File: config.mk
export PLATFORM = ihp-sg13g2
export DESIGN_NAME = ahb_to_sram_ctrl
export DESIGN_NICKNAME = d
export VERILOG_FILES = /design/src/rtl/ahb_to_sram_ctrl.sv
export SDC_FILE = /design/constraint.sdc
export NUM_CORES = 1
export LEC_CHECK = 0
export ABC_CLOCK_PERIOD_IN_PS = 2400
export BUFFER_PORTS_ARGS = -buffer_cell sg13g2_buf_2
export CAP_MARGIN = 20
export CORE_MARGIN = 17
export CORE_UTILIZATION = 41
export DETAILED_ROUTE_END_ITERATION = 8
export PLACE_DENSITY = 0.91
export SYNTH_ARGS = -nofsm -noshare
export SYNTH_HDL_FRONTEND = slang
export SYNTH_SLANG_ARGS = --single-unit
File: constraint.sdc
create_clock -name HCLK -period 2.4 [get_ports HCLK]
set_clock_uncertainty 0.2 [all_clocks]
set_input_delay 0.12 -clock HCLK [delete_from_list [all_inputs] [get_ports HCLK]]
set_output_delay 0.12 -clock HCLK [all_outputs]
set_load 0.01 [all_outputs]
File: src/rtl/ahb_to_sram_ctrl.sv
// ---------------------------------------------------------------------------
// ahb_to_sram_ctrl
//
// AHB-Lite slave in front of a single-port, byte-enabled 32-bit SRAM macro.
// Reads are zero-wait: the SRAM read strobe is issued in the AHB address
// phase and Q is returned in the data phase. Writes are issued in the AHB
// data phase, once HWDATA is valid.
//
// A write data phase followed by a read address phase would need the single
// SRAM port twice in one cycle. That write->read turnaround costs one wait
// state. Illegal sizes or misaligned transfers get a two-cycle ERROR response
// and never touch the SRAM.
//
// Parameters
//   AW         byte-address width; SRAM word address = HADDR[AW-1:2]
//
// Ports
//   HCLK       clock
//   HRESETn    asynchronous active-low reset
//   HSEL       slave select
//   HADDR      byte address [AW-1:0]
//   HTRANS     transfer type (bit 1 set = NONSEQ/SEQ)
//   HWRITE     1 = write
//   HSIZE      0 = byte, 1 = half, 2 = word, >2 illegal
//   HWDATA     write data (data phase)
//   HREADY     bus ready, qualifies address-phase accept
//   HREADYOUT  slave ready
//   HRESP      0 = OKAY, 1 = ERROR
//   HRDATA     read data
//   sram_q     SRAM Q, valid the cycle after a read strobe
//   sram_cen   SRAM chip enable, active low
//   sram_gwen  SRAM global write enable, active low
//   sram_ben   SRAM per-byte write enables, active low
//   sram_a     SRAM word address [AW-3:0]
//   sram_d     SRAM write data (always HWDATA)
// ---------------------------------------------------------------------------
module ahb_to_sram_ctrl #(
    parameter int AW = 15
) (
    input  logic          HCLK,
    input  logic          HRESETn,
    input  logic          HSEL,
    input  logic [AW-1:0] HADDR,
    input  logic [1:0]    HTRANS,
    input  logic          HWRITE,
    input  logic [2:0]    HSIZE,
    input  logic [31:0]   HWDATA,
    input  logic          HREADY,
    output logic          HREADYOUT,
    output logic          HRESP,
    output logic [31:0]   HRDATA,
    input  logic [31:0]   sram_q,
    output logic          sram_cen,
    output logic          sram_gwen,
    output logic [3:0]    sram_ben,
    output logic [AW-3:0] sram_a,
    output logic [31:0]   sram_d
);

    typedef enum logic [2:0] {
        S_IDLE,
        S_RD,
        S_WR,
        S_WR_STALL,
        S_RD_RETRY,
        S_ERR1,
        S_ERR2
    } state_t;

    state_t        state;
    state_t        state_nxt;
    logic [AW-3:0] wr_addr_p1;
    logic [AW-3:0] wr_addr_nxt;
    logic [3:0]    wr_mask_p1;
    logic [3:0]    wr_mask_nxt;

    logic accept;
    logic illegal;
    logic rd_cand;
    logic take;

    function automatic logic size_illegal(input logic [2:0] size, input logic [1:0] lsb);
        logic bad;
        bad = 1'b0;
        case (size)
            3'd0:    bad = 1'b0;
            3'd1:    bad = lsb[0];
            3'd2:    bad = (lsb != 2'b00);
            default: bad = 1'b1;
        endcase
        return bad;
    endfunction

    // Active-high byte lanes touched by a legal transfer.
    function automatic logic [3:0] lane_mask(input logic [2:0] size, input logic [1:0] lsb);
        logic [3:0] m;
        m = 4'hF;
        case (size)
            3'd0:    m = 4'b0001 << lsb;
            3'd1:    m = 4'b0011 << {lsb[1], 1'b0};
            default: m = 4'hF;
        endcase
        return m;
    endfunction

    // Reset also gates the accept so that outputs go inactive the moment
    // HRESETn falls, even if the bus keeps presenting a transfer.
    assign accept  = HRESETn & HSEL & HREADY & HTRANS[1];
    assign illegal = size_illegal(HSIZE, HADDR[1:0]);
    assign rd_cand = HSEL & HTRANS[1] & ~HWRITE;
    assign sram_d  = HWDATA;

    always_comb begin
        state_nxt   = state;
        wr_addr_nxt = wr_addr_p1;
        wr_mask_nxt = wr_mask_p1;
        HREADYOUT   = 1'b1;
        HRESP       = 1'b0;
        HRDATA      = '0;
        sram_cen    = 1'b1;
        sram_gwen   = 1'b1;
        sram_ben    = 4'hF;
        sram_a      = '0;
        take        = 1'b0;

        case (state)
            S_IDLE: begin
                take = 1'b1;
            end
            S_RD: begin
                HRDATA = sram_q;
                take   = 1'b1;
            end
            S_WR: begin
                sram_cen  = 1'b0;
                sram_gwen = 1'b0;
                sram_ben  = ~wr_mask_p1;
                sram_a    = wr_addr_p1;
                // A read waiting in its address phase cannot share the port
                // with this write: hold it off for exactly one cycle.
                if (rd_cand) begin
                    HREADYOUT = 1'b0;
                    state_nxt = S_WR_STALL;
                end else begin
                    take = 1'b1;
                end
            end
            S_WR_STALL: begin
                take = 1'b1;
            end
            S_ERR1: begin
                HREADYOUT = 1'b0;
                HRESP     = 1'b1;
                state_nxt = S_ERR2;
            end
            S_ERR2: begin
                HRESP = 1'b1;
                take  = 1'b1;
            end
            default: begin
                // Reserved encoding (RD_RETRY and unused codes): idle outputs.
                state_nxt = S_IDLE;
            end
        endcase

        // Address-phase decode, shared by every state that can accept.
        if (take) begin
            state_nxt = S_IDLE;
            if (accept) begin
                if (illegal) begin
                    state_nxt = S_ERR1;
                end else if (!HWRITE) begin
                    sram_cen  = 1'b0;
                    sram_gwen = 1'b1;
                    sram_a    = HADDR[AW-1:2];
                    state_nxt = S_RD;
                end else begin
                    wr_addr_nxt = HADDR[AW-1:2];
                    wr_mask_nxt = lane_mask(HSIZE, HADDR[1:0]);
                    state_nxt   = S_WR;
                end
            end
        end
    end

    // ---- address phase -> data phase ----
    always_ff @(posedge HCLK or negedge HRESETn) begin
        if (!HRESETn) begin
            state      <= S_IDLE;
            wr_addr_p1 <= '0;
            wr_mask_p1 <= '0;
        end else begin
            state      <= state_nxt;
            wr_addr_p1 <= wr_addr_nxt;
            wr_mask_p1 <= wr_mask_nxt;
        end
    end

endmodule

==> results of run 1 <==
-- worst max-delay path: stages --
cell and delay, ps:
dlygate4sd3_1 340, buf_2 140, nand4_1 230, or3_1 200, nor4_2 330, buf_1 240, a21o_1 160, buf_2 100
-- worst min-delay path by stage --
stage	from	end	slack, ps
floorplan	HRESETn	state[0]	20
global placement	HWDATA[12]	sram_d[12]	40
detailed placement	HWDATA[12]	sram_d[12]	40
CTS	HTRANS[1]	state[0]	5
global route	HTRANS[1]	state[0]	10
finish	HTRANS[1]	state[0]	8
-- power by group through the flow --
stage / clock, uW / combinational (uW) / sequential, uW
after global placement: 0 / 89.7 / 523
after floorplan: 0 / 59.7 / 520
final: 143 / 109 / 519
after CTS: 146 / 108 / 519
after detailed placement: 0 / 93.2 / 523
after global routing: 157 / 117 / 523
-- layout make-up --
| type | count | area, um^2 | area share (%) |
|---|---|---|---|
| clock buffer | 5 | 72.6 | 1.97 |
| inverter | 4 | 21.8 | 0.590 |
| multi-input combinational | 115 | 1290 | 34.9 |
| sequential | 20 | 980 | 26.5 |
| timing repair buffer | 136 | 1330 | 36.0 |
-- layer usage --
metal	up-vias	part of all wire, %	GRT usage (%)	wire length, um
Metal3	54	36	9.72	2590
Metal2	670	61	20.9	4480
Metal5	-	0.069	0	5
Metal1	773	-	-	-
Metal4	2	2.9	0.259	213
-- Yosys cell counts, drive strengths merged --
library cell / count
and2: 46
buf: 39
dfrbpq: 20
mux2: 17
a21o: 14
o21ai: 8
nor2: 7
nand2: 6
inv: 4
a21oi: 3
nand2b: 3
nor2b: 3
nor4: 2
or4: 2
nand4: 1
nor3: 1
or2: 1
or3: 1
-- cells by family after synthesis --
group | count (synthesis)
and+or+nand+nor | 73
buffers and inverters | 43
AOI/OAI and AO/OA | 25
DFF | 20
muxes | 17
-- registers in the layout, summed over array words and instances (netlist names) --
signal and flops:
wr_addr_p1 13, wr_mask_p1 4, state 3
-- timing repair --
item / 4_1_cts / 5_1_grt
gates resized for setup: 0 / 0
endpoints found under the hold margin: 20 / 0
hold buffers: 16 / 0
-- per-stage QoR --
step	total power, uW	area [um^2]	setup WS [ps]	hold WS, ps	instances
finish	771	3690	216	8.21	280
global route	796	3690	64.2	11.1	280
CTS	774	3690	222	4.82	280
detailed placement	617	3360	595	40.0	259
global placement	613	3360	606	40.0	259
floorplan	579	2650	1090	17.0	178
==> results, run 1 <==
- The standard-cell row count is 20.
- The number of global-route vias before repair is 1451.
- The area of the core region is 6020 um^2.
- Using the TritonRoute via totals, the vias-per-cell ratio works out to 5.35.
- The startpoint of the most critical setup path is HRESETn.
- The most critical setup path has its endpoint at sram_a[9].
- The total global routing overflow is 0.
- The wire length after detailed routing is 7.29 mm.
- The final core area utilization is 61.3%.
- Counting every instance in the synthesized netlist gives 178.
- In this run the tightest slew margin relative to its limit is 86.1%.
- In this run the static leakage power is 0.174 uW.
- From synthesis to final layout, the design area changed by 39.6%.
- The number of tapcells is 0.
- Of the total power, registers draw between 60% and 70%.
- TritonCTS built the clock tree.
- 0 antenna diodes ended up in the layout.
- The library cell used most frequently in the layout, excluding fill and tap cells, is buf_2.
- The count of nets after finishing is 371.
- The actual transition at the worst max-transition pin is 348 ps.
- The setup TNS is 0 ps.
- The library cell with the largest summed area after synthesis is dfrbpq_1.
- Along the worst hold path, the cell count comes to 4.
- After clock tree synthesis, the clock-pin slew on the worst setup and hold paths is 40 ps.
- The synthesized netlist devotes 10.5% of its cell area to compound gates.
- The die area is about 13000 um^2.
- In the layout the commonest cells are buf_2 (108), and2_1 (46), dfrbpq_1 (20), dlygate4sd3_1 (16), a21o_1 (14).
- Dividing the final minimum period by the clock period gives 91.0%.
- The clock passes through at most 2 buffers.
- The cell area after synthesis is 2650 um^2.
- Counting the fill cells in the layout gives 320.
- The switching share of power is 15.2%.
- The sequential share of the synthesized area is 37.0%.
- Detailed placement finished with a half-perimeter wire length of 6.00 mm.
- The CTS root buffer is buf_4.
- Setup violations remaining at the end of the flow were counted as 0.
- By area, the combinational part of the netlist is dominated by simple AND/OR/NAND/NOR gates.
- The remaining design rule violation count is 0.
- The average cell area after synthesis is 14.9 um^2.
- The number of failing hold endpoints at the final stage was 0.
- The number of clock buffers inserted by TritonCTS is 5.
- At the later pin of the worst-skew pair, clock insertion delay measures 180 ps.
- The type of the worst min-delay path is primary input to flip-flop.
- The number of max-slew violations in the final report is 0.
- The first routing iteration left 53 violations.
- STA classifies the critical path endpoint as an output pin.
- The flow ran to the end, and the final reports show no timing, DRC or antenna violations.
- Measured against the total synthesized area, the mux share comes to 12.2%.
- The highest ir drop seen on vdd is ~1.4 mV.
- For this design the top-level I/O count stands at 174.
- In this run, synthesis produced a sequential element count of 20.
- When the netlist entered floorplanning its net count stood at 267.
- The final RePlAce weighted congestion is 0.491.
- The average routed wire per standard cell is roughly 26 um.
- In this run the critical register-to-register path is launched from state[0].
- The achievable clock frequency is 0.458 GHz.
- From bottom edge to top edge, the die measures 114 um.
- The number of antenna violations at the first check in global routing is 0.
- For the worst setup path, the data arrival time is 1860 ps.
- Combinational cells account for 14.1% of the total power.
- The post-CTS setup-driven buffer insertion count is 0.
- Setup repair after global routing left no endpoint under its margin.
- The cell area power density is 209 nW/um^2.
- The clock network fraction of design power is 18.5%.
- Across all layers, the routed design uses 1499 vias.
- The slack of the worst reg-to-reg path is 790 ps.
- The largest net degree at the start of global routing is 9.
- The first TritonRoute pass finished after 4 iterations.
- The synthesized netlist devotes 0% of its cell area to XOR and XNOR gates.
- The required time at the worst-slack endpoint is 2080 ps.
- Counting every sink on the clock net gives 20.
- The worst setup path is of the primary input to output pin kind.
- The H-tree depth reported by CTS is 2.
- The analysis attributes to net switching a power of 117 uW.
- Along the worst path, the maximum fanout reaches 8.
- In this run the tool buffered the top-level ports with 108 buffer cells.
- For this configuration, the core starts out at a cell density of around 44%.
- In the final layout, the share of cells above drive strength 1 is 44.6%.
- The share of synthesized area in the top cell type comes to 37.0%.
- For this run, the number of Yosys warnings is 1.
- The count of unique library cells instantiated by Yosys is 23.
- Global routing used 7.36% of the available tracks across all layers.
- The internal portion of total power is 654 uW.
- The post-route antenna net violation count is 0.
- The basic-gate share of the synthesized area counting and, or, nand and nor cells is around a quarter.
- The number of max-fanout violations in the final report is 0.
- In the post-synthesis netlist, the biggest area contributors are dfrbpq_1 (37%), and2_1 (16%), buf_1 (9.9%).
- The wire length of the first global-routing pass is approximately 10 mm.
- The endpoint identified for the worst register-to-register timing path is wr_addr_p1[3].
- The clock period minus worst slack is 2180 ps.
- STA classifies the critical path startpoint as a primary input.
- The reported max-cap violation count is 0.
- The horizontal extent of the die is ~110 um.
- The number of cells traversed by the worst register-to-register path is 5.
Note: power is estimated with default switching activity, not from simulation.
==> run 2: changes to the inputs <==
Settings changed: CORE_UTILIZATION 41 to 37, PLACE_DENSITY 0.91 to 0.83, SKIP_CTS_REPAIR_TIMING from default to 1.
==> results, run 2 (same netlist as run 1, synthesis figures left out) <==
- The flow ran to the end, but the final reports show violations.
- The final reports fail on hold timing.
- The amount of wire on Metal3 after detailed routing is 2.73 mm.
- The actual transition at the worst max-transition pin is 410 ps.
- The signed area change from the synthesized netlist to the final layout is 38.7%.
- The register with the most flip-flops in the final layout is wr_addr_p1.
- The register with the most flip-flops in the layout has 13 of them.
- Across the run, the number of max-cap violations was 0.
- The number of max-fanout violations in the final report is 0.
- The arrival time of data at the critical path endpoint is 1530 ps.
- The type of the worst min-delay path is primary input to flip-flop.
- The cell with the most instances on the worst path is buf_2.
- The setup TNS is 0 ps.
- The clock reaches the later pin of the worst-skew pair after ~180 ps.
- The via count is 1477.
- The worst max-slew margin expressed relative to the limit is 83.6%.
- The highest ir drop seen on vdd is about 2.8 mV.
- The standard-cell row count is 21.
- The horizontal extent of the die is 119 um.
- The final worst-path cycle share is 77.2%.
- The count of antenna diodes in the layout is 0.
- The final layout contains routed wiring with a total length of approximately 7.5 mm.
- The critical path goes through dlygate4sd3_1 > buf_2 > or3_1 > nor4_2 > buf_2 > a21o_1 > buf_2.
- The number of buffers added on ports is 108.
- The share of cells above drive strength 1 is 45.2%.
- During I/O placement, the number of pins put on the boundary was approximately 170.
- The clock period minus worst slack is between 1500 and 2000 ps.
- Power spread over the standard cell area amounts to roughly 210 nW/um^2.
- The die covers 14100 um^2.
- The floorplan step defined a core boundary enclosing roughly 6700 um^2.
- The clock transition at the registers of the reported paths is about 40 ps.
- The wire length of the first global-routing pass is 10.2 mm.
- Setup repair after global routing left no endpoint under its margin.
- Based on the critical path, the design can be clocked at up to 0.539 GHz.
- The number of iterations in the first detailed-routing pass is 4.
- The clock network fraction of design power is 18.5%.
- The family with the most delay on the worst path is buffers and inverters.
- The clock tree from TritonCTS is built.
- The required time at the worst-slack endpoint is 2080 ps.
- The total routed wire length on the Metal2 layer is 4.58 mm.
- The total Metal4 wirelength after detailed routing is 138 um.
- The sequential power share is around two thirds.
- The count of nets left with antenna violations once routing finished came out at 0.
- Dividing the detail-routed wire length by the instance count gives 26.7 um.
- The number of antenna violations at the first check in global routing is 0.
- The worst setup path is captured at an output pin.
- The library cell used most frequently in the layout, excluding fill and tap cells, is buf_2.
- The half-perimeter wire length after detailed placement is just over 6 mm.
- The post-route worst hold slack is -1.87 ps.
- The total setup violations reported at the end of the flow is 0.
- The net switching power of the design is 115 uW.
- The critical path contains buffers and inverters numbering 4 combined.
- The number of global-route vias before repair is between 1000 and 1500.
- The final core area utilization is 55.0%.
- The initial utilization of the core area, before any placement, comes to 39.7%.
- The critical path's largest stage delay is 380 ps.
- Cell internal power was estimated by the tool at 652 uW.
- The post-layout instance area is between 3000 and 4000 um^2.
- The number of design-rule violations left by the first detailed-router iteration is 82.
- The y dimension of the die is 119 um.
- Once placement finished, the instance area stood at about 3400 um^2.
- Global routing used 6.66% of the available tracks.
- The number of max-slew violations in the final report is 0.
- In the final layout, the registers with the most flip-flops are wr_addr_p1: 13 flops, wr_mask_p1: 4 flops, state: 3 flops.
- The clock passes through at most 2 buffers.
- The combinational share of power is 13.9%.
- In the routed design, unresolved DRC markers number 0.
- The number of tapcells is 0.
- The H-tree depth reported by CTS is 2.
- The count of nets after finishing is between 300 and 400.
- Entering global routing, the biggest net connects 9 pins.
- The total global routing overflow is 0.
- The start-to-end type of the worst setup path is primary input to output pin.
- The number of clock buffers inserted by TritonCTS is 5.
- The cell sitting at the root of the clock tree is a buf_4.
- Clock tree synthesis found a total of 20 sinks.
- Net switching is 15.0% of the power.
- For this design the static power due to leakage is approximately 0.21 uW.
- The maximum fanout along the worst path is 7.
- The top cell types in the final layout, fill and taps aside, are buf_2 (109), and2_1 (46), dfrbpq_1 (20), a21o_1 (14), dlygate4sd3_1 (14).
- The largest individual stage delay along the critical path comes from the cell nor4_2.
- The critical path startpoint category is a primary input.
- The number of failing hold endpoints at the final stage is 1.
- At the end of routability-driven placement, the weighted congestion stood at 0.493.
- Dividing the detail-routed via count by the number of cells gives 5.29.
==> run 2: worst reg2reg max path, stage by stage (launching register included) <==
cell,delay (ps)
dfrbpq_1,180
nand2b_2,170
nor4_2,240
or4_1,290
buf_1,260
mux2_2,230
==> run 2: layer usage <==
layer | GRT usage [%] | part of all wire, %
Metal5 | 0 | 0
Metal4 | 0.202 | 1.9
Metal3 | 9.44 | 37
Metal2 | 18.1 | 61
==> run 2: power groups by stage <==
stage	clock (uW)	combinational [uW]	sequential, uW
after global routing	160	115	522
after detailed placement	0	92.4	524
final	142	106	519
after global placement	0	90.8	523
after floorplan	0	59.7	520
after CTS	146	93.2	519
==> run 2: layout make-up <==
class | instances | area [um^2]
flip-flops and latches | 20 | 980
fillers | 387 | 3000
repair buffers | 135 | 1300
multi-input cells | 115 | 1290
inverters | 4 | 21.8
clock buffers | 5 | 72.6
==> run 2: per-stage QoR <==
stage	setup slack, ps	total power, uW	std cells
2_1_floorplan	1090	579	178
3_3_place_gp	701	614	260
3_5_place_dp	632	617	260
4_1_cts	630	758	265
5_1_grt	379	798	279
6_report	546	768	279
==> run 2: worst paths after layout <==
| kind | from | to | slack (ps) | cells after the start |
|---|---|---|---|---|
| worst max-delay path | HWRITE | sram_a[6] | 550 | 7 |
| worst min-delay path | HSIZE[2] | state[2] | -2 | 3 |
| worst max register to register | state[0] | wr_addr_p1[0] | 720 | 5 |
| worst min register to register | wr_mask_p1[0] | wr_mask_p1[0] | 120 | 1 |
| max in group asynchronous | HRESETn | wr_addr_p1[0] | 1590 | 3 |
| min in group asynchronous | HRESETn | wr_addr_p1[8] | 160 | 2 |
==> run 3: changes to the inputs <==
Settings changed: ABC_CLOCK_PERIOD_IN_PS 2400 to 1800.
Clock period 2.4 ns to 1.8 ns, I/O delays scaled along.
==> results, run 3 (same netlist as run 1, synthesis figures left out) <==
- Along the worst path, the maximum fanout reaches 8.
- Along the worst hold path, the cell count comes to 3.
- The endpoint identified for the worst register-to-register timing path is wr_mask_p1[3].
- The number of max-fanout violations in the final report came to 0.
- Setup repair after global routing left no endpoint under its margin.
- The post-route netlist has around two fifths of its cells at a drive strength greater than 1.
- The largest net degree at the start of global routing is 9.
- The first global-routing pass estimated 10.2 mm of wire.
- The cell area power density is roughly 260 nW/um^2.
- Cells fill about 64% of the core in the end.
- The worst register-to-register path has a depth of 5.
- The commonest non-fill, non-tap cell in the layout is buf_2.
- Using the TritonRoute via totals, the vias-per-cell ratio works out to 5.42.
- The start-to-end type of the worst setup path is primary input to output pin.
- The reported max-cap violation count is 0.
- The number of buffers added on ports is roughly 110.
- In the layout the commonest cells are buf_2 (109), dlygate4sd3_1 (48), and2_1 (46), dfrbpq_1 (20), a21o_1 (14).
- The kind of end point of the critical path is an output pin.
- The achievable clock frequency is around 0.6 GHz.
- The overall power after layout is 1090 uW.
- The clock transition at the registers of the reported paths is ~40 ps.
- The arrival time of data at the critical path endpoint is 1380 ps.
- The y dimension of the die is 119 um.
- The number of max-slew violations in the final report is 0.
- The overall global routing resource usage is 6.74%.
- The worst max-slew margin expressed relative to the limit is 90.9%.
- The CTS root buffer is buf_4.
- The number of antenna violations at the first check in global routing is 0.
- The flow ran to the end, and the final reports show no timing, DRC or antenna violations.
- The core region is 6670 um^2.
- The standard-cell row count is 21.
- At the worst endpoint, the required time is 1510 ps.
- The number of global-route vias before repair is 1387.
- The die covers between 10000 and 15000 um^2.
- The via count is approximately 1700.
- The register with the most flip-flops in the layout has 13 of them.
- The number of tapcells is 0.
- The number of failing hold endpoints at the final stage is 0.
- For the pin with the worst max-slew slack, the measured transition is between 200 and 250 ps.
- Setup violations remaining at the end of the flow were counted as 0.
- The first TritonRoute pass finished after 4 iterations.
- The longest clock path from root to sink contains 2 buffers.
- Pin placement for this block handled 174 I/O pins.
- The clock tree from TritonCTS is built.
- The clock net in this run drives a total of 20 sinks.
- The critical path startpoint category is a primary input.
- The number of clock buffers added by TritonCTS is 5.
- The routed design has slightly above 10 mm of wire.
- The number of design-rule violations left by the first detailed-router iteration is 77.
- The horizontal extent of the die is 119 um.
- The count of antenna diodes in the layout is 0.
- The total global routing overflow is 0.
- The source of the worst hold timing path is HADDR[1].
- After legalization and detailed placement, the total HPWL measured 6.27 mm.
- After routing, the total negative slack on setup checks comes to 0 ps.
- The post-route antenna net violation count is 0.
- The clock period minus worst slack is between 1500 and 2000 ps.
- The starting utilization of the core area is 39.7%.
- In this run the critical register-to-register path is launched from state[0].
- The H-tree depth reported by CTS is 2.
- Ranked by flip-flop count, first place goes to wr_addr_p1.
- The slack of the worst reg-to-reg path is 370 ps.
- The average routed wire per standard cell is ~32 um.
- The clock latency on the worst-skew pair is 180 ps.
- The static leakage is between 0.15 and 0.2 uW.
- The largest registers in the layout are wr_addr_p1: 13 flops, wr_mask_p1: 4 flops, state: 3 flops.
- IR analysis of the VDD net gives a maximum drop of about 2.6 mV.
- The final RePlAce weighted congestion is 0.494.
- The signed area change from the synthesized netlist to the final layout is 60.6%.
- The final worst-path cycle share is 92.7%.
- The worst hold endpoint is wr_mask_p1[0].
- The tightest min-delay check is of the primary input to flip-flop type.
- At the end of the flow, the number of nets in the layout was 405.
- The remaining design rule violation count is 0.
-- run 3: cell count changes in the layout (fill, tap and decap cells not counted), sizes merged --
cell	delta
buf	+1
dlygate4sd3	+34
-- run 3: per-stage QoR --
| stage | worst slack, ps | area, um^2 | cells | hold WS (ps) |
|---|---|---|---|---|
| after floorplan | 494 | 2650 | 178 | -13.0 |
| after global placement | 258 | 3390 | 261 | -20.0 |
| after detailed placement | 213 | 3390 | 261 | -20.0 |
| after CTS | 200 | 3460 | 266 | -102 |
| after global routing | 4.64 | 4250 | 314 | 2.93 |
| final | 132 | 4250 | 314 | 2.40 |
-- run 3: area by class of cell --
cell class / instances / area, um^2
Fill cell: 335 / 2420
Inverter: 4 / 21.8
Sequential cell: 20 / 980
Clock buffer: 5 / 72.6
Timing Repair Buffer: 170 / 1880
Multi-Input combinational cell: 115 / 1290
-- run 3: worst max-delay path by stage --
stage                   from       endpoint  slack, ps  cells past startpoint
finish              HSIZE[2]      sram_a[5]        130                      7
global route        HSIZE[2]      sram_a[5]          5                      7
CTS                 state[0]      sram_a[5]        200                      7
detailed placement   HRESETn      sram_a[5]        210                      7
global placement     HRESETn      sram_a[7]        260                      7
floorplan           state[0]  wr_mask_p1[0]        490                      6
-- run 3: per-layer routing --
metal | vias to the layer above | wire length (um) | track usage, %
Metal1 | 842 | - | -
Metal2 | 808 | 6400 | 18.9
Metal3 | 52 | 3430 | 9.16
Metal4 | 0 | 303 | 0.202
Metal5 | - | 0 | 0
-- run 3: power breakdown --
group | switching, uW | total [uW] | internal [uW]
Clock | 90.2 | 192 | 102
Combinational | 71.8 | 205 | 133
Sequential | 17.4 | 692 | 674
Total | 179 | 1090 | 910
-- run 3: worst max-delay path, stage by stage --
cell	delay, ps
dlygate4sd3_1	360
buf_2	100
or3_1	170
nor4_2	210
buf_1	200
a21o_1	160
buf_2	100
